Note: the PDK is modified. The flow below ran on ASAP7 with modified .lib files, in which the cells' delays, pin capacitances and power were randomly rescaled. The results are therefore not those of the original ASAP7. The other PDK files (.lef, .gds, wire RC) are unchanged.

[config.mk]
export PLATFORM = asap7
export DESIGN_NAME = vend_dispense_arbiter_flat
export DESIGN_NICKNAME = d
export VERILOG_FILES = /design/src/rtl/vend_dispense_arbiter_if.sv /design/src/rtl/vend_dispense_arbiter.sv /design/src/flat_wrapper.sv
export SDC_FILE = /design/constraint.sdc
export NUM_CORES = 1
export LEC_CHECK = 0
export ABC_AREA = 1
export BC_NLDM_LIB_FILES = /design/modified/asap7sc7p5t_AO_RVT_FF_nldm_211120.lib /design/modified/asap7sc7p5t_INVBUF_RVT_FF_nldm_220122.lib /design/modified/asap7sc7p5t_OA_RVT_FF_nldm_211120.lib /design/modified/asap7sc7p5t_SIMPLE_RVT_FF_nldm_211120.lib /design/modified/asap7sc7p5t_SEQ_RVT_FF_nldm_220123.lib
export BUFFER_PORTS_ARGS = -buffer_cell BUFx2_ASAP7_75t_R
export CAP_MARGIN = 20
export CELL_PAD_IN_SITES_DETAIL_PLACEMENT = 1
export CELL_PAD_IN_SITES_GLOBAL_PLACEMENT = 1
export CORE_ASPECT_RATIO = 1.2
export CORE_MARGIN = 1.5
export CORE_UTILIZATION = 43
export CORNER = BC
export CTS_CLUSTER_DIAMETER = 40
export DETAILED_ROUTE_END_ITERATION = 8
export PLACE_DENSITY = 0.79
export SYNTH_ARGS = -nofsm -noshare
export SYNTH_HDL_FRONTEND = slang
export SYNTH_SLANG_ARGS = --single-unit
[constraint.sdc]
# times in ps, capacitances in fF
create_clock -name clk -period 230 [get_ports clk]
set_input_delay 57.5 -clock clk [delete_from_list [all_inputs] [get_ports clk]]
set_output_delay 57.5 -clock clk [all_outputs]
set_load 2 [all_outputs]
[src/rtl/vend_dispense_arbiter_if.sv]
// ---------------------------------------------------------------------------
// vend_dispense_arbiter_if
// Bundle between the per-channel credit FSMs / motor driver (master side)
// and the dispense arbiter (slave side).
//
//   req       NUM_REQ  level request per channel, held until done or withdraw
//   abort     1        abort the vend in progress
//   jam       1        motor jam sensor
//   grant     NUM_REQ  one-hot grant, zero when idle
//   motor_on  1        motor drive
//   done      NUM_REQ  one-cycle completion pulse to the served channel
//   busy      1        arbiter not idle
//   fault     1        sticky jam indication
//   vend_count 16      completed vends (only with VEND_COUNT_EN)
// ---------------------------------------------------------------------------
interface vend_dispense_arbiter_if #(
  parameter int NUM_REQ = 4
);
  logic [NUM_REQ-1:0] req;
  logic               abort;
  logic               jam;
  logic [NUM_REQ-1:0] grant;
  logic               motor_on;
  logic [NUM_REQ-1:0] done;
  logic               busy;
  logic               fault;
`ifdef VEND_COUNT_EN
  logic [15:0]        vend_count;
`endif

  modport master (
    output req, abort, jam,
`ifdef VEND_COUNT_EN
    input  vend_count,
`endif
    input  grant, motor_on, done, busy, fault
  );

  modport slave (
    input  req, abort, jam,
`ifdef VEND_COUNT_EN
    output vend_count,
`endif
    output grant, motor_on, done, busy, fault
  );
endinterface

[src/rtl/vend_dispense_arbiter.sv]
// ---------------------------------------------------------------------------
// vend_dispense_arbiter
// Round-robin arbiter/sequencer sharing one dispense motor between NUM_REQ
// vending channels. A granted channel gets the motor for DISPENSE_CYCLES
// cycles, a one-cycle done pulse, then a GAP_CYCLES cooldown. A jam during
// the motor run parks the block in a sticky FAULT until reset.
//
// Ports:
//   clk   system clock, rising edge
//   rst   synchronous active-high reset
//   arb   vend_dispense_arbiter_if.slave (req/abort/jam in,
//         grant/motor_on/done/busy/fault out)
//
// Optional feature macro: VEND_COUNT_EN -- adds arb.vend_count, a saturating
// 16-bit count of completed vends.
//
// All outputs are decoded from registered state only.
// ---------------------------------------------------------------------------

// Per-channel output decode: one instance per channel.
module vend_lane_dec #(
  parameter int IW   = 2,
  parameter int LANE = 0
) (
  input  logic [IW-1:0] i_win,
  input  logic          i_grant_en,
  input  logic          i_done_en,
  output logic          o_grant,
  output logic          o_done
);
  logic w_hit;
  assign w_hit   = (i_win == IW'(LANE));
  assign o_grant = i_grant_en & w_hit;
  assign o_done  = i_done_en  & w_hit;
endmodule

module vend_dispense_arbiter #(
  parameter int NUM_REQ         = 4,
  parameter int DISPENSE_CYCLES = 8,
  parameter int GAP_CYCLES      = 2
) (
  input  logic                  clk,
  input  logic                  rst,
  vend_dispense_arbiter_if.slave arb
);

  localparam int IW   = (NUM_REQ > 1) ? $clog2(NUM_REQ) : 1;
  localparam int CMAX = (DISPENSE_CYCLES > GAP_CYCLES) ? DISPENSE_CYCLES : GAP_CYCLES;
  localparam int CW   = (CMAX > 0) ? $clog2(CMAX + 1) : 1;

  localparam logic [CW-1:0] RUN_LOAD = CW'(DISPENSE_CYCLES - 1);
  // GAP_CYCLES==0 never enters GAP, so the load value is then irrelevant.
  localparam logic [CW-1:0] GAP_LOAD = CW'((GAP_CYCLES > 0) ? GAP_CYCLES - 1 : 0);
  localparam bit            HAS_GAP  = (GAP_CYCLES > 0);

  localparam logic [2:0] S_IDLE  = 3'd0;
  localparam logic [2:0] S_GRANT = 3'd1;
  localparam logic [2:0] S_RUN   = 3'd2;
  localparam logic [2:0] S_DONE  = 3'd3;
  localparam logic [2:0] S_GAP   = 3'd4;
  localparam logic [2:0] S_FAULT = 3'd5;

  logic [2:0]    r_state;
  logic [IW-1:0] r_last;
  logic [IW-1:0] r_win;
  logic [CW-1:0] r_cnt;

  logic [IW-1:0] w_pick;
  logic          w_any;
  logic          w_grant_en;
  logic          w_done_en;
  logic [NUM_REQ-1:0] w_grant;
  logic [NUM_REQ-1:0] w_done;

  // Channel index at rotation offset off from the last winner, with wrap.
  // Offsets stay below NUM_REQ, so one conditional subtract covers the wrap.
  function automatic logic [IW-1:0] rr_idx(input logic [IW-1:0] last, input int off);
    int s;
    s = int'(last) + 1 + off;
    if (s >= NUM_REQ) s = s - NUM_REQ;
    return IW'(s);
  endfunction

  // Walk offsets from farthest to nearest so the nearest requester after
  // r_last is the final (winning) assignment.
  always_comb begin
    w_pick = r_last;
    for (int i = NUM_REQ - 1; i >= 0; i--) begin
      if (arb.req[rr_idx(r_last, i)]) w_pick = rr_idx(r_last, i);
    end
  end
  assign w_any = |arb.req;

  always_ff @(posedge clk) begin
    if (rst) begin
      r_state <= S_IDLE;
      r_last  <= IW'(NUM_REQ - 1);
      r_win   <= '0;
      r_cnt   <= '0;
    end else begin
      case (r_state)
        S_IDLE: begin
          if (w_any) begin
            r_win   <= w_pick;
            r_last  <= w_pick;
            r_state <= S_GRANT;
          end
        end
        S_GRANT: begin
          if (!arb.req[r_win]) begin
            r_state <= S_IDLE;
          end else if (arb.abort) begin
            r_state <= HAS_GAP ? S_GAP : S_IDLE;
            r_cnt   <= GAP_LOAD;
          end else begin
            r_state <= S_RUN;
            r_cnt   <= RUN_LOAD;
          end
        end
        S_RUN: begin
          // jam outranks abort, abort outranks normal expiry; req is ignored.
          if (arb.jam) begin
            r_state <= S_FAULT;
          end else if (arb.abort) begin
            r_state <= HAS_GAP ? S_GAP : S_IDLE;
            r_cnt   <= GAP_LOAD;
          end else if (r_cnt == '0) begin
            r_state <= S_DONE;
          end else begin
            r_cnt <= r_cnt - 1'b1;
          end
        end
        S_DONE: begin
          r_state <= HAS_GAP ? S_GAP : S_IDLE;
          r_cnt   <= GAP_LOAD;
        end
        S_GAP: begin
          if (r_cnt == '0) r_state <= S_IDLE;
          else             r_cnt   <= r_cnt - 1'b1;
        end
        S_FAULT: r_state <= S_FAULT;
        default: r_state <= S_IDLE;
      endcase
    end
  end

  assign w_grant_en = (r_state == S_GRANT) || (r_state == S_RUN) || (r_state == S_DONE);
  assign w_done_en  = (r_state == S_DONE);

  for (genvar g = 0; g < NUM_REQ; g++) begin : g_lane
    vend_lane_dec #(.IW(IW), .LANE(g)) u_dec (
      .i_win      (r_win),
      .i_grant_en (w_grant_en),
      .i_done_en  (w_done_en),
      .o_grant    (w_grant[g]),
      .o_done     (w_done[g])
    );
  end

  assign arb.grant    = w_grant;
  assign arb.done     = w_done;
  assign arb.motor_on = (r_state == S_RUN);
  assign arb.busy     = (r_state != S_IDLE);
  assign arb.fault    = (r_state == S_FAULT);

`ifdef VEND_COUNT_EN
  logic [15:0] r_vend_count;
  // Only the DONE state counts, so aborted/withdrawn/faulted vends never do.
  always_ff @(posedge clk) begin
    if (rst)                                         r_vend_count <= '0;
    else if (r_state == S_DONE && r_vend_count != 16'hFFFF) r_vend_count <= r_vend_count + 16'd1;
  end
  assign arb.vend_count = r_vend_count;
`endif

endmodule

[src/flat_wrapper.sv]
// flat-port wrapper written by rule: the top's interface ports become plain ports
module vend_dispense_arbiter_flat 
#(
  parameter int NUM_REQ         = 4,
  parameter int DISPENSE_CYCLES = 8,
  parameter int GAP_CYCLES      = 2
)
  (clk, rst, arb_req, arb_abort, arb_jam, arb_grant, arb_motor_on, arb_done, arb_busy, arb_fault);
  vend_dispense_arbiter_if #(.NUM_REQ(NUM_REQ)) arb_i ();
  input  logic clk;
  input  logic rst;
  input wire logic [$bits(arb_i.req)-1:0] arb_req;
  input wire logic [$bits(arb_i.abort)-1:0] arb_abort;
  input wire logic [$bits(arb_i.jam)-1:0] arb_jam;
  output wire logic [$bits(arb_i.grant)-1:0] arb_grant;
  output wire logic [$bits(arb_i.motor_on)-1:0] arb_motor_on;
  output wire logic [$bits(arb_i.done)-1:0] arb_done;
  output wire logic [$bits(arb_i.busy)-1:0] arb_busy;
  output wire logic [$bits(arb_i.fault)-1:0] arb_fault;
  assign arb_i.req = arb_req;
  assign arb_i.abort = arb_abort;
  assign arb_i.jam = arb_jam;
  assign arb_grant = arb_i.grant;
  assign arb_motor_on = arb_i.motor_on;
  assign arb_done = arb_i.done;
  assign arb_busy = arb_i.busy;
  assign arb_fault = arb_i.fault;
  vend_dispense_arbiter #(.NUM_REQ(NUM_REQ), .DISPENSE_CYCLES(DISPENSE_CYCLES), .GAP_CYCLES(GAP_CYCLES)) u_core (.clk(clk), .rst(rst), .arb(arb_i));
endmodule
[asap7_excerpts/config.mk]
# Excerpt of asap7/config.mk
# A value set with ?= is a default, which the design's own settings replace.
export DONT_USE_CELLS          = *x1p*_ASAP7* *xp*_ASAP7*
export DONT_USE_CELLS          += SDF* ICG*
export MIN_ROUTING_LAYER       ?= M2
export MIN_CLK_ROUTING_LAYER   ?= M4
export MAX_ROUTING_LAYER       ?= M7
[asap7_excerpts/tech.lef]
# Excerpt of asap7/lef/asap7_tech_1x_201209.lef
LAYER M2
  TYPE ROUTING ;
  DIRECTION HORIZONTAL ;
  WIDTH 0.018 ;
  PITCH 0.045 0.036 ;
END M2
LAYER M3
  TYPE ROUTING ;
  DIRECTION VERTICAL ;
  PITCH 0.036 ;
  WIDTH 0.018 ;
END M3
LAYER M4
  TYPE ROUTING ;
  DIRECTION HORIZONTAL ;
  PITCH 0.048 ;
  WIDTH 0.024 ;
END M4
LAYER M5
  TYPE ROUTING ;
  DIRECTION VERTICAL ;
  PITCH 0.048 ;
  WIDTH 0.024 ;
END M5
LAYER M6
  TYPE ROUTING ;
  DIRECTION HORIZONTAL ;
  PITCH 0.064 ;
  WIDTH 0.032 ;
END M6
LAYER M7
  TYPE ROUTING ;
  DIRECTION VERTICAL ;
  PITCH 0.064 ;
  WIDTH 0.032 ;
  TYPE ROUTING ;
  DIRECTION VERTICAL ;
END M7
# Excerpt of asap7/lef/asap7sc7p5t_28_R_1x_220121a.lef
SITE asap7sc7p5t
  CLASS CORE ;
  SIZE 0.054 BY 0.270 ;
END asap7sc7p5t
[asap7_excerpts/setRC.tcl]
# Excerpt of asap7/setRC.tcl
# kohm/um and fF/um, for estimates until the routed wires are extracted.
set_layer_rc -layer M2 -resistance 4.62311E-02 -capacitance 1.84542E-01
set_layer_rc -layer M3 -resistance 3.63251E-02 -capacitance 1.53955E-01
set_layer_rc -layer M4 -resistance 2.03083E-02 -capacitance 1.89434E-01
set_layer_rc -layer M5 -resistance 1.93005E-02 -capacitance 1.71593E-01
set_layer_rc -layer M6 -resistance 1.18619E-02 -capacitance 1.76146E-01
set_layer_rc -layer M7 -resistance 1.25311E-02 -capacitance 1.47030E-01
set_wire_rc -signal -resistance 3.23151E-02 -capacitance 1.73323E-01
set_wire_rc -clock -resistance 5.13971E-02 -capacitance 1.44549E-01
[asap7_excerpts/modified/cells.lib]
/* Modified .lib (not the original ASAP7 values) */
/* An excerpt, not the whole library; the values are the modified ones that the flow read. Cells:
   for some kinds of gate, the type with the most instances after synthesis (run 1). It also covers
   part of the worst setup path after layout (run 1). Some of that path's arcs have their delay
   table, with only the index points near the path's slews and loads. The other tables are samples,
   cut to their first index points. Units and nominal conditions, the same in each file, are given
   once. Everything else is left out. */
/* /design/modified/asap7sc7p5t_AO_RVT_FF_nldm_211120.lib (modified) */
library (asap7sc7p5t_AO_RVT_FF_nldm_211120) {
  delay_model : table_lookup;
  capacitive_load_unit (1,ff);
  leakage_power_unit : "1pW";
  time_unit : "1ps";
  voltage_unit : "1V";
  nom_voltage : 0.77;
  lu_table_template (delay_template_7x7_x1) {
    variable_1 : input_net_transition;
    variable_2 : total_output_net_capacitance;
  }
  power_lut_template (power_template_7x7_x1) {
    variable_1 : input_transition_time;
    variable_2 : total_output_net_capacitance;
  }
  cell (AOI21x1_ASAP7_75t_R) {
    area : 0.11664;
    leakage_power () {
      value : 68.6737;
    }
    pin (Y) {
      direction : output;
      function : "(!A1 * !B) + (!A2 * !B)";
      timing () {
        related_pin : "A1";
        timing_sense : negative_unate;
        timing_type : combinational;
        cell_rise (delay_template_7x7_x1) {
          index_1 ("5, 10");
          index_2 ("0.36, 0.72");
          values ( \
            "4.53579, 5.32332", \
            "5.25035, 6.12584" \
          );
        }
      }
      internal_power () {
        related_pin : "B";
        when : "(!A1 * !A2)";
        rise_power (power_template_7x7_x1) {
          index_1 ("5, 10, 20");
          index_2 ("0.36, 0.72");
          values ( \
            "0.172144, 0.174678", \
            "0.169247, 0.170653", \
            "0.171497, 0.172" \
          );
        }
      }
    }
    pin (A1) {
      direction : input;
      capacitance : 1.21499;
      rise_capacitance : 1.19881;
      fall_capacitance : 1.21499;
    }
    pin (A2) {
      direction : input;
      capacitance : 1.06797;
      rise_capacitance : 1.06706;
      fall_capacitance : 1.06797;
    }
    pin (B) {
      direction : input;
      capacitance : 1.21679;
      rise_capacitance : 1.21679;
      fall_capacitance : 1.21435;
    }
  }
}
/* /design/modified/asap7sc7p5t_INVBUF_RVT_FF_nldm_220122.lib (modified) */
library (asap7sc7p5t_INVBUF_RVT_FF_nldm_211120) {
  lu_table_template (delay_template_7x7_x1) {
    variable_1 : input_net_transition;
    variable_2 : total_output_net_capacitance;
  }
  cell (BUFx2_ASAP7_75t_R) {
    area : 0.0729;
    leakage_power () {
      value : 72.1922;
    }
    pin (Y) {
      direction : output;
      function : "A";
    }
    pin (A) {
      direction : input;
      capacitance : 0.623205;
      rise_capacitance : 0.623205;
      fall_capacitance : 0.622842;
    }
  }
  cell (BUFx3_ASAP7_75t_R) {
    area : 0.08748;
    pin (Y) {
      direction : output;
      function : "A";
      timing () {
        related_pin : "A";
        timing_sense : positive_unate;
        timing_type : combinational;
        cell_rise (delay_template_7x7_x1) {
          index_1 ("10, 20");
          index_2 ("1.44, 2.88");
          values ( \
            "13.9155, 15.6643", \
            "16.775, 18.5447" \
          );
        }
      }
    }
    pin (A) {
      direction : input;
      capacitance : 0.748994;
      rise_capacitance : 0.748835;
      fall_capacitance : 0.748994;
    }
  }
  cell (INVx1_ASAP7_75t_R) {
    area : 0.04374;
    leakage_power () {
      value : 23.1575;
    }
    pin (Y) {
      direction : output;
      function : "!A";
    }
    pin (A) {
      direction : input;
      capacitance : 0.724739;
      rise_capacitance : 0.724699;
      fall_capacitance : 0.724739;
    }
  }
  cell (INVx4_ASAP7_75t_R) {
    area : 0.08748;
    pin (Y) {
      direction : output;
      function : "!A";
      timing () {
        related_pin : "A";
        timing_sense : negative_unate;
        timing_type : combinational;
        cell_rise (delay_template_7x7_x1) {
          index_1 ("5, 10, 20");
          index_2 ("2.88, 5.76");
          values ( \
            "4.07306, 5.68245", \
            "5.22589, 7.10286", \
            "6.86106, 9.31454" \
          );
        }
      }
    }
    pin (A) {
      direction : input;
      capacitance : 2.7489;
      rise_capacitance : 2.7489;
      fall_capacitance : 2.74499;
    }
  }
}
/* /design/modified/asap7sc7p5t_OA_RVT_FF_nldm_211120.lib (modified) */
library (asap7sc7p5t_OA_RVT_FF_nldm_211120) {
  lu_table_template (delay_template_7x7_x1) {
    variable_1 : input_net_transition;
    variable_2 : total_output_net_capacitance;
  }
  cell (OAI21x1_ASAP7_75t_R) {
    area : 0.11664;
    leakage_power () {
      value : 95.2376;
    }
    pin (Y) {
      direction : output;
      function : "(!A1 * !A2) + (!B)";
      timing () {
        related_pin : "A1";
        timing_sense : negative_unate;
        timing_type : combinational;
        cell_rise (delay_template_7x7_x1) {
          index_1 ("5, 10");
          index_2 ("0.72, 1.44");
          values ( \
            "8.15779, 10.2078", \
            "9.76859, 11.7865" \
          );
        }
      }
    }
    pin (A1) {
      direction : input;
      capacitance : 1.2516;
      rise_capacitance : 1.2516;
      fall_capacitance : 1.23717;
    }
    pin (A2) {
      direction : input;
      capacitance : 1.08971;
      rise_capacitance : 1.08839;
      fall_capacitance : 1.08971;
    }
    pin (B) {
      direction : input;
      capacitance : 1.39268;
      rise_capacitance : 1.39205;
      fall_capacitance : 1.39268;
    }
  }
}
/* /design/modified/asap7sc7p5t_SIMPLE_RVT_FF_nldm_211120.lib (modified) */
library (asap7sc7p5t_SIMPLE_RVT_FF_nldm_250407) {
  lu_table_template (delay_template_7x7) {
    variable_1 : input_net_transition;
    variable_2 : total_output_net_capacitance;
  }
  power_lut_template (power_template_7x7) {
    variable_1 : input_transition_time;
    variable_2 : total_output_net_capacitance;
  }
  cell (AND3x1_ASAP7_75t_R) {
    area : 0.08748;
    cell_leakage_power : 38.0446;
    leakage_power () {
      value : 38.0446;
    }
    pin (Y) {
      direction : output;
      function : "(A * B * C)";
      timing () {
        related_pin : "A";
        timing_sense : positive_unate;
        timing_type : combinational;
        cell_rise (delay_template_7x7) {
          index_1 ("5, 10");
          index_2 ("0.72, 1.44");
          values ( \
            "20.3637, 23.6733", \
            "21.9871, 25.2783" \
          );
        }
      }
    }
    pin (A) {
      direction : input;
      capacitance : 0.692521;
      rise_capacitance : 0.691567;
      fall_capacitance : 0.692521;
    }
    pin (B) {
      direction : input;
      capacitance : 0.649194;
      rise_capacitance : 0.649194;
      fall_capacitance : 0.637353;
    }
    pin (C) {
      direction : input;
      capacitance : 0.684142;
      rise_capacitance : 0.684142;
      fall_capacitance : 0.671487;
    }
  }
  cell (NAND2x1_ASAP7_75t_R) {
    area : 0.08748;
    cell_leakage_power : 49.6555;
    leakage_power () {
      value : 49.6555;
    }
    pin (Y) {
      direction : output;
      function : "(!A) + (!B)";
      internal_power () {
        related_pin : "B";
        rise_power (power_template_7x7) {
          index_1 ("5, 10, 20");
          index_2 ("0.72, 1.44");
          values ( \
            "0.243452, 0.266172", \
            "0.222043, 0.241755", \
            "0.214474, 0.226266" \
          );
        }
      }
    }
    pin (A) {
      direction : input;
      capacitance : 1.06819;
      rise_capacitance : 1.06819;
      fall_capacitance : 1.03486;
    }
    pin (B) {
      direction : input;
      capacitance : 1.06974;
      rise_capacitance : 1.06815;
      fall_capacitance : 1.06974;
    }
  }
  cell (NAND2x2_ASAP7_75t_R) {
    area : 0.1458;
    pin (Y) {
      direction : output;
      function : "(!A) + (!B)";
      timing () {
        related_pin : "A";
        timing_sense : negative_unate;
        timing_type : combinational;
        cell_fall (delay_template_7x7) {
          index_1 ("20, 40");
          index_2 ("2.88, 5.76");
          values ( \
            "9.69072, 13.1789", \
            "11.5512, 15.7421" \
          );
        }
      }
    }
    pin (A) {
      direction : input;
      capacitance : 2.0781;
      rise_capacitance : 2.0781;
      fall_capacitance : 2.01583;
    }
    pin (B) {
      direction : input;
      capacitance : 2.19954;
      rise_capacitance : 2.19577;
      fall_capacitance : 2.19954;
    }
  }
  cell (NOR2x1_ASAP7_75t_R) {
    area : 0.08748;
    cell_leakage_power : 40.3682;
    leakage_power () {
      value : 40.3682;
    }
    pin (Y) {
      direction : output;
      function : "(!A * !B)";
    }
    pin (A) {
      direction : input;
      capacitance : 1.03497;
      rise_capacitance : 1.00011;
      fall_capacitance : 1.03497;
    }
    pin (B) {
      direction : input;
      capacitance : 1.04898;
      rise_capacitance : 1.04898;
      fall_capacitance : 1.04712;
    }
  }
  cell (NOR2x2_ASAP7_75t_R) {
    area : 0.1458;
    pin (Y) {
      direction : output;
      function : "(!A * !B)";
      timing () {
        related_pin : "A";
        timing_sense : negative_unate;
        timing_type : combinational;
        cell_rise (delay_template_7x7) {
          index_1 ("20, 40");
          index_2 ("2.88, 5.76");
          values ( \
            "13.6459, 18.4382", \
            "16.6441, 22.3798" \
          );
        }
      }
    }
    pin (A) {
      direction : input;
      capacitance : 2.00289;
      rise_capacitance : 1.93684;
      fall_capacitance : 2.00289;
    }
    pin (B) {
      direction : input;
      capacitance : 2.11525;
      rise_capacitance : 2.11525;
      fall_capacitance : 2.11124;
    }
  }
  cell (OR4x1_ASAP7_75t_R) {
    area : 0.10206;
    cell_leakage_power : 43.0228;
    leakage_power () {
      value : 43.0228;
    }
    pin (Y) {
      direction : output;
      function : "(A) + (B) + (C) + (D)";
      timing () {
        related_pin : "A";
        timing_sense : positive_unate;
        timing_type : combinational;
        cell_rise (delay_template_7x7) {
          index_1 ("5, 10, 20");
          index_2 ("0.72, 1.44, 2.88");
          values ( \
            "9.56564, 11.5407, 15.2447", \
            "10.9324, 12.9098, 16.6247", \
            "12.8164, 14.8333, 18.5798" \
          );
        }
      }
    }
    pin (A) {
      direction : input;
      capacitance : 0.696346;
      rise_capacitance : 0.696346;
      fall_capacitance : 0.694703;
    }
    pin (B) {
      direction : input;
      capacitance : 0.650464;
      rise_capacitance : 0.638273;
      fall_capacitance : 0.650464;
    }
    pin (C) {
      direction : input;
      capacitance : 0.649074;
      rise_capacitance : 0.635646;
      fall_capacitance : 0.649074;
    }
    pin (D) {
      direction : input;
      capacitance : 0.66827;
      rise_capacitance : 0.65367;
      fall_capacitance : 0.66827;
    }
  }
  cell (XNOR2x2_ASAP7_75t_R) {
    area : 0.16038;
    cell_leakage_power : 83.3571;
    leakage_power () {
      value : 83.3571;
    }
    pin (Y) {
      direction : output;
      function : "(A * B) + (!A * !B)";
      timing () {
        related_pin : "A";
        timing_sense : non_unate;
        timing_type : combinational;
        cell_rise (delay_template_7x7) {
          index_1 ("5, 10");
          index_2 ("1.44, 2.88");
          values ( \
            "18.0397, 20.0123", \
            "19.0449, 21.0222" \
          );
        }
      }
    }
    pin (A) {
      direction : input;
      capacitance : 0.833325;
      rise_capacitance : 0.828389;
      fall_capacitance : 0.833325;
    }
    pin (B) {
      direction : input;
      capacitance : 0.781042;
      rise_capacitance : 0.781042;
      fall_capacitance : 0.707027;
    }
  }
}
/* /design/modified/asap7sc7p5t_SEQ_RVT_FF_nldm_220123.lib (modified) */
library (asap7sc7p5t_SEQ_RVT_FF_nldm_220123) {
  lu_table_template (delay_template_7x7) {
    variable_1 : input_net_transition;
    variable_2 : total_output_net_capacitance;
  }
  power_lut_template (passive_power_template_7x1) {
    variable_1 : input_transition_time;
  }
  cell (DFFHQNx1_ASAP7_75t_R) {
    area : 0.2916;
    leakage_power () {
      value : 143.163;
    }
    pin (QN) {
      direction : output;
      function : "IQN";
    }
    pin (CLK) {
      direction : input;
      capacitance : 0.475029;
      rise_capacitance : 0.470879;
      fall_capacitance : 0.475029;
      internal_power () {
        when : "(!D * !QN)";
        fall_power (passive_power_template_7x1) {
          index_1 ("5, 10");
          values ( \
            "0.598549, 0.593718" \
          );
        }
      }
    }
    pin (D) {
      direction : input;
      capacitance : 0.565429;
      rise_capacitance : 0.565429;
      fall_capacitance : 0.563523;
    }
    ff (IQN,IQNN) {
      clocked_on : "CLK";
      next_state : "!D";
    }
  }
  cell (DFFHQNx2_ASAP7_75t_R) {
    area : 0.30618;
    pin (QN) {
      direction : output;
      function : "IQN";
      timing () {
        related_pin : "CLK";
        timing_sense : non_unate;
        timing_type : rising_edge;
        cell_fall (delay_template_7x7) {
          index_1 ("10, 20, 40");
          index_2 ("2.88, 5.76, 11.52");
          values ( \
            "58.7431, 67.1589, 79.7887", \
            "62.2693, 70.6843, 83.3148", \
            "67.3673, 75.7771, 88.4055" \
          );
        }
      }
    }
    pin (CLK) {
      direction : input;
      capacitance : 0.474983;
      rise_capacitance : 0.470848;
      fall_capacitance : 0.474983;
    }
    pin (D) {
      direction : input;
      capacitance : 0.565613;
      rise_capacitance : 0.565613;
      fall_capacitance : 0.563683;
    }
    ff (IQN,IQNN) {
      clocked_on : "CLK";
      next_state : "!D";
    }
  }
}
The following results are with the modified .lib, not the original.
After elaboration in Yosys (flattened, before gate mapping)
Cells that the tools add are included.

Flip-flop bits (word level): 11. Bits of input ports: 8. Output and inout bits: 11. Word-level logic and storage cells: 86.

$add $sub $neg: 9. Order comparisons: 9. Equality and inequality tests: 13. Mux-type cells: 32. Bitwise logic cells: 8. Reduce and logical (&&, ||, !) cells: 11.

Operators with widths (number): 32-bit by 4-bit greater-or-equal comparator with 1-bit output (second input constant) (3); 3-bit 2-to-1 mux (8); 3-bit case mux with 6 select lines (1); 2-bit 2-to-1 mux (8); 4-bit 2-to-1 mux (4); 4-bit case mux with 4 select lines (1); 2-bit by 3-bit < comparator with 1-bit output (second input constant) (5); 1-bit binary-select mux with 2-bit select (5); 3-bit by 2-bit adder with 4-bit output (second input constant) (2); 1-bit AND (8); 2-bit by 1-bit subtractor with 2-bit output (second input constant) (4); 3-bit by 2-bit equality test with 1-bit output (second input constant) (2); 3-bit equality test (second input constant) (2); 2-bit by 1-bit inequality test with 1-bit output (second input constant) (3); 3-bit AND reduction (2); 1-bit 2-to-1 mux (5); 3-bit by 1-bit adder with 4-bit output (second input constant) (1); 2-bit equality test (second input constant) (2); 4-bit zero test (1); 4-bit by 3-bit inequality test with 1-bit output (second input constant) (1); 4-bit nonzero test (1); 4-bit OR reduction (1); 4-bit by 1-bit subtractor with 4-bit output (second input constant) (1); 2-bit by 1-bit adder with 3-bit output (second input constant) (1); other kinds (9) (10).

Logic depth before layout (Yosys ltp)
Gate-level depths: netlist (run 1).

Word-level depth: 10. Gate-level depth with buffers: 9. Gate-level depth less buffers: 9.

By module
Synthesis (run 1) repeated with hierarchy kept, for this count alone.

Cells, all modules: 158. Area total of the unflattened synthesis: 16.854 sq um.

Modules (own cells, without submodules): vend_dispense_arbiter (times used 1, cells an instance 139, area an instance 14.930 sq um, seq. area each 3.208 sq um); vend_lane_dec (u_core.g_lane[1].u_dec ...) (times used 2, cells an instance 5, area an instance 0.496 sq um, seq. area each 0.000 sq um); vend_lane_dec (u_core.g_lane[3].u_dec) (times used 1, cells an instance 5, area an instance 0.525 sq um, seq. area each 0.000 sq um); vend_lane_dec (u_core.g_lane[0].u_dec) (times used 1, cells an instance 4, area an instance 0.408 sq um, seq. area each 0.000 sq um).

Least setup slack after synthesis (run 1)
No wires, ideal clock.

Path type: reg-to-output. Start point: reg u_core.r_state[2]. End point: out arb_done[0]. Arrival time: 157.2 ps. Required time: 172.5 ps. Path slack: 15.3 ps. Stages on the path, launching flop included: 7. Path buffers: 1. Cells stage by stage: DFFHQNx1 INVx5 NOR2x2 NAND2x2 INVx4 AND3x1 BUFx2.

Longest elaborated chain between the ends: 2.

RTL lines: start: declaration (line vend_dispense_arbiter.sv:63) `logic [2:0] r_state;`; start signal: assignment (line vend_dispense_arbiter.sv:113) `r_state <= HAS_GAP ? S_GAP : S_IDLE;`; start signal: assignment (line vend_dispense_arbiter.sv:125) `r_state <= HAS_GAP ? S_GAP : S_IDLE;`; start signal: assignment (line vend_dispense_arbiter.sv:134) `r_state <= HAS_GAP ? S_GAP : S_IDLE;`; 3-bit by 2-bit equality test with 1-bit output (line vend_dispense_arbiter.sv:148) `assign w_done_en = (r_state == S_DONE);`; 1-bit AND (line vend_dispense_arbiter.sv:34) `assign o_done = i_done_en & w_hit;`; end: declaration (line flat_wrapper.sv:17) `output wire logic [$bits(arb_i.done)-1:0] arb_done;`.

Every way passes these cells.

Final worst setup path (run 1)
Start point: reg u_core.r_state[1]. End point: out arb_done[0].

The elaborated chain is that of the path after synthesis.

Use of the excerpt's cells after synthesis (run 1)
Instances and area: INVx1 (number 29, area 1.268 sq um); AOI21x1 (number 22, area 2.566 sq um); NAND2x1 (number 21, area 1.837 sq um); DFFHQNx1 (number 11, area 3.208 sq um); BUFx2 (number 11, area 0.802 sq um); NOR2x1 (number 9, area 0.787 sq um); OAI21x1 (number 5, area 0.583 sq um); AND3x1 (number 5, area 0.437 sq um); NOR2x2 (number 4, area 0.583 sq um); OR4x1 (number 4, area 0.408 sq um); NAND2x2 (number 3, area 0.437 sq um); XNOR2x2 (number 1, area 0.160 sq um); BUFx3 (number 1, area 0.087 sq um); INVx4 (number 1, area 0.087 sq um); other types (11) (number 34, area 3.878 sq um); total (number 161, area 17.132 sq um).

Cell delays on the worst setup path of the routed design (run 1)
Extracted parasitics: loads include the wires, and delays are computed at the effective capacitance, not at the whole load.

Path type: reg-to-output. Clock arrival at the launching flip-flop: 31.7 ps.

Arc by arc: DFFHQNx2 (arc CLK to QN, transitions rise to fall, wire delay to the input 0.0 ps, input transition 16.7 ps, load capacitance 5.02 fF, cell delay 67.1 ps); NOR2x2 (arc A to Y, transitions fall to rise, wire delay to the input 0.4 ps, input transition 35.9 ps, load capacitance 4.03 fF, cell delay 18.1 ps); NAND2x2 (arc A to Y, transitions rise to fall, wire delay to the input 0.5 ps, input transition 22.6 ps, load capacitance 3.91 fF, cell delay 11.0 ps); INVx4 (arc A to Y, transitions fall to rise, wire delay to the input 0.4 ps, input transition 16.2 ps, load capacitance 4.06 fF, cell delay 7.0 ps); AND3x1 (arc A to Y, transitions rise to rise, wire delay to the input 0.4 ps, input transition 9.0 ps, load capacitance 0.83 fF, cell delay 22.1 ps); BUFx3 (arc A to Y, transitions rise to rise, wire delay to the input 0.1 ps, input transition 13.2 ps, load capacitance 2.32 fF, cell delay 15.8 ps).

Arrival time: 174.9 ps. Required time: 172.5 ps. Path slack: -2.4 ps.

The following results are with the modified .lib, not the original.
==> results.toml, run 1 <==
[timing]
slew_violations = 0
tns_ps = -10.7
rsz0062_at_grt = "yes"
period_share_pct = 101
setup_viol = 7
clock-skew-final_ps = 2.16
finalWorstPathRequiredPeriod_ps = 232
setup_ws_ps = -2.41
worstMarginPinSlew_ps = 87.8
hold_slack_ps = 41.1
max_slew_margin_pct = 72.6
hold_viol = 0
max_freq_mhz = 4300

[status]
violations = "negative setup slack"
status = "finished with violations"

[final_layout]
finalNetCount = 195
final_common_cell = "INVx1"
area_growth_pct = 23.7
final_cell_mix = "28 x INVx1, 22 x AOI21x1, 22 x BUFx3"
layout-drive-gt1-share_pct = 36.0
fin_cells = 236
fin_util_pct = 54.9
fillers = 307
antenna_cells = 0

[yosys]
synth_nets = 169
ys_seq_area_share_pct = 18.7
yosysWarnings = 1
ys_seq_elements = 11
ys_types = 25
syn_inst = 161
synth.cell_area_um2 = 17.1
avgSynthCellArea_um2 = 0.106

[global_routing]
grt_start_max_net_pins = 12
first_global_vias = 1364
grt_pass1_wl_um = 624
grtUsageTotal_pct = 5.52
grt_overflow = 0

[setup_path]
cp.arrival_ps = 175
cp.required_ps = 173
r2r-start = "u_core.r_state[1]$_SDFFE_PP0P_"
worstPathMaxFanout = 5
cp_cell_sequence = "NOR2x2, NAND2x2, INVx4, AND3x1, BUFx3"
slowest_delay_ps = 67
start_kind = "flop"
path_delay_family = "flip-flops"
r2r_setup_slack_ps = 15
r2r_end = "u_core.r_cnt[1]$_SDFFE_PP0P_"
crit_type = "flop to output pin"
cp_slowest_cell = "DFFHQNx2"
crit_buf_inv = 2
critPathCaptureType = "output pin"
r2r_cells = 9

[power]
vdd_drop_max_mv = 11.1
power-per-cell-area_nw_per_um2 = 28300
power_uw = 600
leakagePower_nw = 10.8

[place]
io_buffers = 18
dp.final_hpwl_um = 291
routabilityCongestion = 0.483
dp.cells = 220

[clocking]
tritoncts = "done"
postCtsHoldBufs = 0
cts_buffers = 3
htreeDepth = 1
clockRootBuffer = "BUFx2"
insertion_delay_ps = 32
clockBufferDepth = 2
clkTransAtPathRegs_ps = 17
clock_sinks = 11

[detailed_routing]
wire_per_inst_um = 1.58
wl_m4_um = 19
drt_iter0_markers = 28
vias = 1319
ant_nets = 0
wl_m2_um = 136
m3WireLength_um = 208
drt_first_pass_iters = 2
drc = 0
postRouteWirelength_um = 373
vias_per_cell = 5.59

[min_path]
hold_start = "rst"
min_path_type = "input pin to flop"
holdPathStages = 2
whs_endpoint = "u_core.r_win[1]$_SDFFE_PP0P_"

[floorplan]
initial_core_util_pct = 44.3
rows = 25
core_area_um2 = 38.6
die-area_um2 = 86.8
die_x_um = 8.76
die_h_um = 9.91
io_pins = 19

[run]
drv_cap = 0
## how the worst max path moves through the flow
stage                  endpoint  depth (start not counted)  slack [ps]                           start
detailed placement  arb_done[0]                          5          14  u_core.r_state[1]$_SDFFE_PP0P_
floorplan           arb_done[0]                          6          15  u_core.r_state[2]$_SDFFE_PP0P_
CTS                 arb_done[1]                          5          -5  u_core.r_state[1]$_SDFFE_PP0P_
global route        arb_done[3]                          5          -9  u_core.r_state[1]$_SDFFE_PP0P_
global placement    arb_done[0]                          5          19  u_core.r_state[1]$_SDFFE_PP0P_
finish              arb_done[0]                          5          -2  u_core.r_state[1]$_SDFFE_PP0P_
## per-stage QoR
stage                     cell area, µm²  setup WS [ps]
after detailed placement            19.2           13.9
after CTS                           20.7          -4.77
after floorplan                     17.1           15.3
final                               21.2          -2.41
after global routing                21.2          -9.50
after global placement              19.2           18.7
## cell type report
| type | instances | area, µm² | share of cell area (%) |
|---|---|---|---|
| clock buffers | 4 | 0.292 | 1.38 |
| inverters | 37 | 1.85 | 8.73 |
| flip-flops and latches | 11 | 3.27 | 15.4 |
| well taps | 50 | 1.46 | 6.88 |
| multi-input cells | 100 | 11.3 | 53.4 |
| repair buffers | 34 | 3.02 | 14.2 |
## state kept, by name, indices dropped and copies added, names as in the netlist
signal,flops
u_core.r_cnt,4
u_core.r_last,2
u_core.r_state,3
u_core.r_win,2
## synthesized netlist by cell type
master | n | area (µm²)
OAI21x1 | 5 | 0.583
BUFx3 | 1 | 0.0875
NOR2x2 | 4 | 0.583
BUFx4f | 1 | 0.117
XOR2x2 | 1 | 0.160
AO21x1 | 8 | 0.700
AOI211x1 | 7 | 1.22
AOI22x1 | 4 | 0.583
DFFHQNx1 | 11 | 3.21
NAND3x1 | 1 | 0.160
XNOR2x2 | 1 | 0.160
INVx4 | 1 | 0.0875
INVx3 | 2 | 0.146
NAND2x1 | 21 | 1.84
OR2x2 | 4 | 0.350
AND4x1 | 1 | 0.102
AOI21x1 | 22 | 2.57
INVx5 | 1 | 0.102
OR4x1 | 4 | 0.408
AND3x1 | 5 | 0.437
NAND2x2 | 3 | 0.437
INVx1 | 29 | 1.27
NOR2x1 | 9 | 0.787
BUFx2 | 11 | 0.802
INVx2 | 4 | 0.233
## worst reg2reg max path, delay by kind of cell, from the launching register on
kind	cells	stage delay (ps)
flops	1	66
simple gates	4	56
buf+inv	3	50
compound gates	2	30
## logic make-up after synthesis
family / share of synthesized area, %
simple gates: 29.8
flops: 18.7
xor+xnor: 1.87
buf+inv: 16.6
compound gates: 33.0
## power breakdown
group / switching (mW) / leakage, nW / internal (mW)
Clock: 0.0242 / 0.144 / 0.0182
Sequential: 0.0465 / 1.81 / 0.0981
Combinational: 0.287 / 8.89 / 0.126
## layer usage
| metal | vias to the layer above | track usage (%) | part of all wire [%] |
|---|---|---|---|
| M7 | - | 0 | 0 |
| M6 | 0 | 0 | 0 |
| M5 | 0 | 1.77 | 2.4 |
| M4 | 10 | 1.22 | 5.1 |
| M3 | 35 | 12.9 | 56 |
| M2 | 719 | 10.4 | 36 |
| M1 | 555 | - | - |
## repair_timing
item                                    CTS  global route
setup buffers                             8             4
resized for setup                        17             5
endpoints found under the setup margin   11            11
pin swaps                                 4             4
No activity file was read; power rests on OpenSTA's default activity.
==> run 2, diff against run 1 <==
==> constraint.sdc (replaced) <==
# times in ps, capacitances in fF
create_clock -name clk -period 260 [get_ports clk]
set_input_delay 65 -clock clk [delete_from_list [all_inputs] [get_ports clk]]
set_output_delay 65 -clock clk [all_outputs]
set_load 2 [all_outputs]
The following results are with the modified .lib, not the original.
==> results.toml, run 2 (synthesis results as in run 1) <==
[setup_path]
cp-startpoint = "u_core.r_state[2]$_SDFFE_PP0P_"
worstPathMaxFanout = 9
cp_slowest_cell = "DFFHQNx2"
r2r-start = "u_core.r_state[2]$_SDFFE_PP0P_"
path_delay_family = "flip-flops"
crit_type = "flop to output pin"
critPathCaptureType = "output pin"
start_kind = "flop"
crit_buf_inv = 3
slowest_delay_ps = 65
cp.required_ps = 195
cp_cell_sequence = "INVx5, NOR2x2, NAND2x2, INVx4, AND3x1, BUFx2"
cp.arrival_ps = 190

[detailed_routing]
vias_per_cell = 5.54
drt_first_pass_iters = 2
postRouteWirelength_um = 321
wire_per_inst_um = 1.42
drc = 0
drt_iter0_markers = 13
vias = 1251
ant_nets = 0

[power]
power_uw = 505
clkPwrFrac_pct = 7.5
p_sw_uw = 305
combPwrFrac_pct = 66.8
internal_power_uw = 200
power_frac_seq_pct = 25.8
leakagePower_nw = 9.26
vdd_drop_max_mv = 8.45
power-per-cell-area_nw_per_um2 = 25600
swShare_pct = 60.4

[status]
status = "finished, final reports clean"

[clocking]
htreeDepth = 1
cts_buffers = 3
clock_sinks = 11
clockRootBuffer = "BUFx2"
clockBufferDepth = 2
insertion_delay_ps = 32
tritoncts = "done"
clkTransAtPathRegs_ps = 17

[final_layout]
top_regs = "u_core.r_cnt x4, u_core.r_state x3"
fillers = 303
antenna_cells = 0
final_cell_mix = "29 x INVx1, 22 x AOI21x1, 22 x BUFx2"
finalNetCount = 185
top_register = "u_core.r_cnt"
layout-drive-gt1-share_pct = 29.5
largest_reg_flops = 4
final_common_cell = "INVx1"
area_growth_pct = 15.3

[place]
routabilityCongestion = 0.477
dp.final_hpwl_um = 274
io_buffers = 18
dpl_worst_slack_ps = 29.8

[floorplan]
core_area_um2 = 38.6
rows = 25
initial_core_util_pct = 44.3
die_h_um = 9.91
die_x_um = 8.76
die-area_um2 = 86.8
io_pins = 19

[timing]
max_slew_margin_pct = 74.1
max_freq_mhz = 3920
hold_viol = 0
setup_viol = 0
setup_ws_ps = 5.15
slew_violations = 0
tns_ps = 0
period_share_pct = 98.0
finalWorstPathRequiredPeriod_ps = 255
worstMarginPinSlew_ps = 82.8
clock-skew-final_ps = 2.29

[global_routing]
grt_overflow = 0
first_global_vias = 1294
grt_pass1_wl_um = 560
grt_start_max_net_pins = 12
grtUsageTotal_pct = 4.77

[min_path]
min_path_type = "flop to flop"
hold_start = "u_core.r_cnt[3]$_SDFFE_PP0P_"

[run]
drv_cap = 0
[run 2: cell count changes in the layout (fill, tap and decap cells not counted), sizes merged]
| cell | change |
|---|---|
| BUF | -10 |
[run 2: worst register-to-register path, stage by stage (launching register included)]
cell	delay [ps]
DFFHQNx2	65
INVx5	13
NOR2x2	18
BUFx3	20
AOI22x1	16
INVx3	9
NOR2x2	9
AOI21x1	16
OR2x2	23
AOI21x1	6
[run 2: per-layer routing]
layer	wire length (µm)	part of all wire, %	global-route usage (%)	vias to the layer above
M7	0	0	0	-
M6	0	0	0	0
M5	6	1.9	1.05	0
M4	16	5.0	0.987	10
M3	167	52	10.5	41
M2	130	40	10.3	665
M1	-	-	-	535
[run 2: layout make-up]
class / count / area, µm² / share of cell area [%]
multi-input cells: 100 / 11.1 / 56.1
flip-flops and latches: 11 / 3.25 / 16.5
repair buffers: 24 / 1.84 / 9.30
inverters: 37 / 1.84 / 9.30
well taps: 50 / 1.46 / 7.38
clock buffers: 4 / 0.292 / 1.48
[run 2: path summary, 6_finish.rpt]
check                                 end  slack [ps]  cells past startpoint
min reg2reg  u_core.r_cnt[3]$_SDFFE_PP0P_          47                      1
max reg2reg  u_core.r_cnt[2]$_SDFFE_PP0P_          55                      9
min          u_core.r_cnt[3]$_SDFFE_PP0P_          47                      1
max                           arb_done[2]           5                      6
[run 2: power by group through the flow]
stage / Combinational, mW / Clock, mW / Sequential [mW]
6_report: 0.337 / 0.0378 / 0.130
5_1_grt: 0.359 / 0.0402 / 0.133
4_1_cts: 0.339 / 0.0377 / 0.130
3_5_place_dp: 0.336 / 0 / 0.132
3_3_place_gp: 0.329 / 0 / 0.131
2_1_floorplan: 0.329 / 0 / 0.107
[run 2: metrics by stage]
step	util [%]	instances	cell area, µm²	hold WS (ps)
2_1_floorplan	-	161	17.1	43.8
3_3_place_gp	49.1	217	19.0	45.2
3_5_place_dp	49.1	217	19.0	46.9
4_1_cts	50.2	222	19.4	47.1
5_1_grt	51.1	226	19.8	47.8
6_report	51.1	226	19.8	47.0
[run 2: what timing repair did]
action,CTS,global route
pin swaps,0,1
endpoints found under the setup margin,4,4
hold buffers,0,0
setup buffers,1,4
gates resized for setup,2,1
==> run 3, diff against run 2 <==
--- a/config.mk
+++ b/config.mk
@@ -11,13 +11,13 @@
 export CAP_MARGIN = 20
 export CELL_PAD_IN_SITES_DETAIL_PLACEMENT = 1
 export CELL_PAD_IN_SITES_GLOBAL_PLACEMENT = 1
-export CORE_ASPECT_RATIO = 1.2
+export CORE_ASPECT_RATIO = 1.4
 export CORE_MARGIN = 1.5
 export CORE_UTILIZATION = 43
 export CORNER = BC
 export CTS_CLUSTER_DIAMETER = 40
 export DETAILED_ROUTE_END_ITERATION = 8
-export PLACE_DENSITY = 0.79
+export PLACE_DENSITY = 0.87
 export SYNTH_ARGS = -nofsm -noshare
 export SYNTH_HDL_FRONTEND = slang
 export SYNTH_SLANG_ARGS = --single-unit
The following results are with the modified .lib, not the original.
==> results.toml, run 3 (synthesis results as in run 1) <==
[place]
dpl_worst_slack_ps = 27.2
dp.final_hpwl_um = 300
routabilityCongestion = 0.519
io_buffers = 18

[floorplan]
rows = 27
initial_core_util_pct = 44.4
die_x_um = 8.33
die-area_um2 = 87.2
die_h_um = 10.5
core_area_um2 = 38.6
io_pins = 19

[clocking]
insertion_delay_ps = 32
clockRootBuffer = "BUFx2"
clock_sinks = 11
clockBufferDepth = 2
tritoncts = "done"
htreeDepth = 1
clkTransAtPathRegs_ps = 16
postCtsHoldBufs = 0
cts_buffers = 3

[status]
status = "finished, final reports clean"

[setup_path]
critPathCaptureType = "output pin"
cp_slowest_cell = "DFFHQNx2"
cp.arrival_ps = 187
crit_type = "flop to output pin"
worstPathMaxFanout = 5
path_delay_family = "flip-flops"
r2r_setup_slack_ps = 60
slowest_delay_ps = 68
start_kind = "flop"
cp.required_ps = 195
cp_cell_sequence = "NOR2x2, NAND2x2, INVx4, AND3x1, BUFx2"
crit_buf_inv = 2

[timing]
hold_slack_ps = 47.8
max_slew_margin_pct = 74.5
clock-skew-final_ps = 2.29
slew_violations = 0
worstMarginPinSlew_ps = 81.5
max_freq_mhz = 3970
period_share_pct = 96.9
setup_viol = 0
setup_ws_ps = 7.94
finalWorstPathRequiredPeriod_ps = 252
hold_viol = 0

[detailed_routing]
drt_first_pass_iters = 2
vias = 1313
wire_per_inst_um = 1.52
vias_per_cell = 5.64
drt_iter0_markers = 20
ant_nets = 0
drc = 0
postRouteWirelength_um = 354

[final_layout]
multi_input_area_um2 = 11.1
seq_area_um2 = 3.25
largest_reg_flops = 4
layout-drive-gt1-share_pct = 30.7
area_growth_pct = 17.5
fin_util_pct = 52.2
finalNetCount = 188
top_register = "u_core.r_cnt"
fillers = 303
antenna_cells = 0
final_cell_mix = "29 x INVx1, 22 x AOI21x1, 22 x BUFx2"
final_common_cell = "INVx1"
top_regs = "u_core.r_cnt x4, u_core.r_state x3"

[global_routing]
first_global_vias = 1323
grt_pass1_wl_um = 597
grt_overflow = 0
grt_start_max_net_pins = 12
grtUsageTotal_pct = 5.19

[power]
vdd_drop_max_mv = 7.91
power-per-cell-area_nw_per_um2 = 25700
leakagePower_nw = 9.48

[run]
drv_cap = 0

[min_path]
min_path_type = "flop to flop"
==> run 3: path summary, 6_finish.rpt <==
path,startpoint,to,depth (start not counted)
setup / recovery,u_core.r_state[1]$_SDFFE_PP0P_,arb_done[1],5
hold / removal,u_core.r_cnt[3]$_SDFFE_PP0P_,u_core.r_cnt[3]$_SDFFE_PP0P_,1
setup reg to reg,u_core.r_win[0]$_SDFFE_PP0P_,u_core.r_cnt[2]$_SDFFE_PP0P_,7
hold reg to reg,u_core.r_cnt[3]$_SDFFE_PP0P_,u_core.r_cnt[3]$_SDFFE_PP0P_,1
==> run 3: final cells by class <==
type                       instances  share of cell area, %
clock buffer                       4                   1.45
inverter                          37                   9.12
multi-input combinational        100                   55.0
timing repair buffer              27                   10.4
sequential                        11                   16.1
tap                               54                   7.82
==> run 3: timing repair <==
action,in CTS,in global routing
resized for setup,3,0
setup endpoints to repair,4,4
pin swaps,1,1
gates cloned,0,0
setup buffers,3,5
==> run 3: per-layer routing <==
metal  part of all wire, %  vias to the layer above  GRT usage, %  wire [µm]
M7                       0                        -             0          0
M5                     2.3                        0          1.44          8
M2                      32                      721          9.77        114
M6                       0                        0             0          0
M4                     6.2                       13          1.28         22
M1                       -                      541             -          -
M3                      59                       38          12.1        209
==> run 3: power breakdown <==
part	total, mW	switching, mW	internal, mW
sequential	0.129	0.0425	0.0861
combinational	0.351	0.249	0.102
clock	0.0369	0.0208	0.0161
==> run 3: stage by stage <==
stage / TNS [ps] / total power [mW] / instances / area, µm²
2_1_floorplan: 0 / 0.435 / 161 / 17.1
3_3_place_gp: 0 / 0.459 / 221 / 19.1
3_5_place_dp: 0 / 0.471 / 221 / 19.1
4_1_cts: 0 / 0.512 / 228 / 19.7
5_1_grt: -0.0614 / 0.542 / 233 / 20.1
6_report: 0 / 0.517 / 233 / 20.1
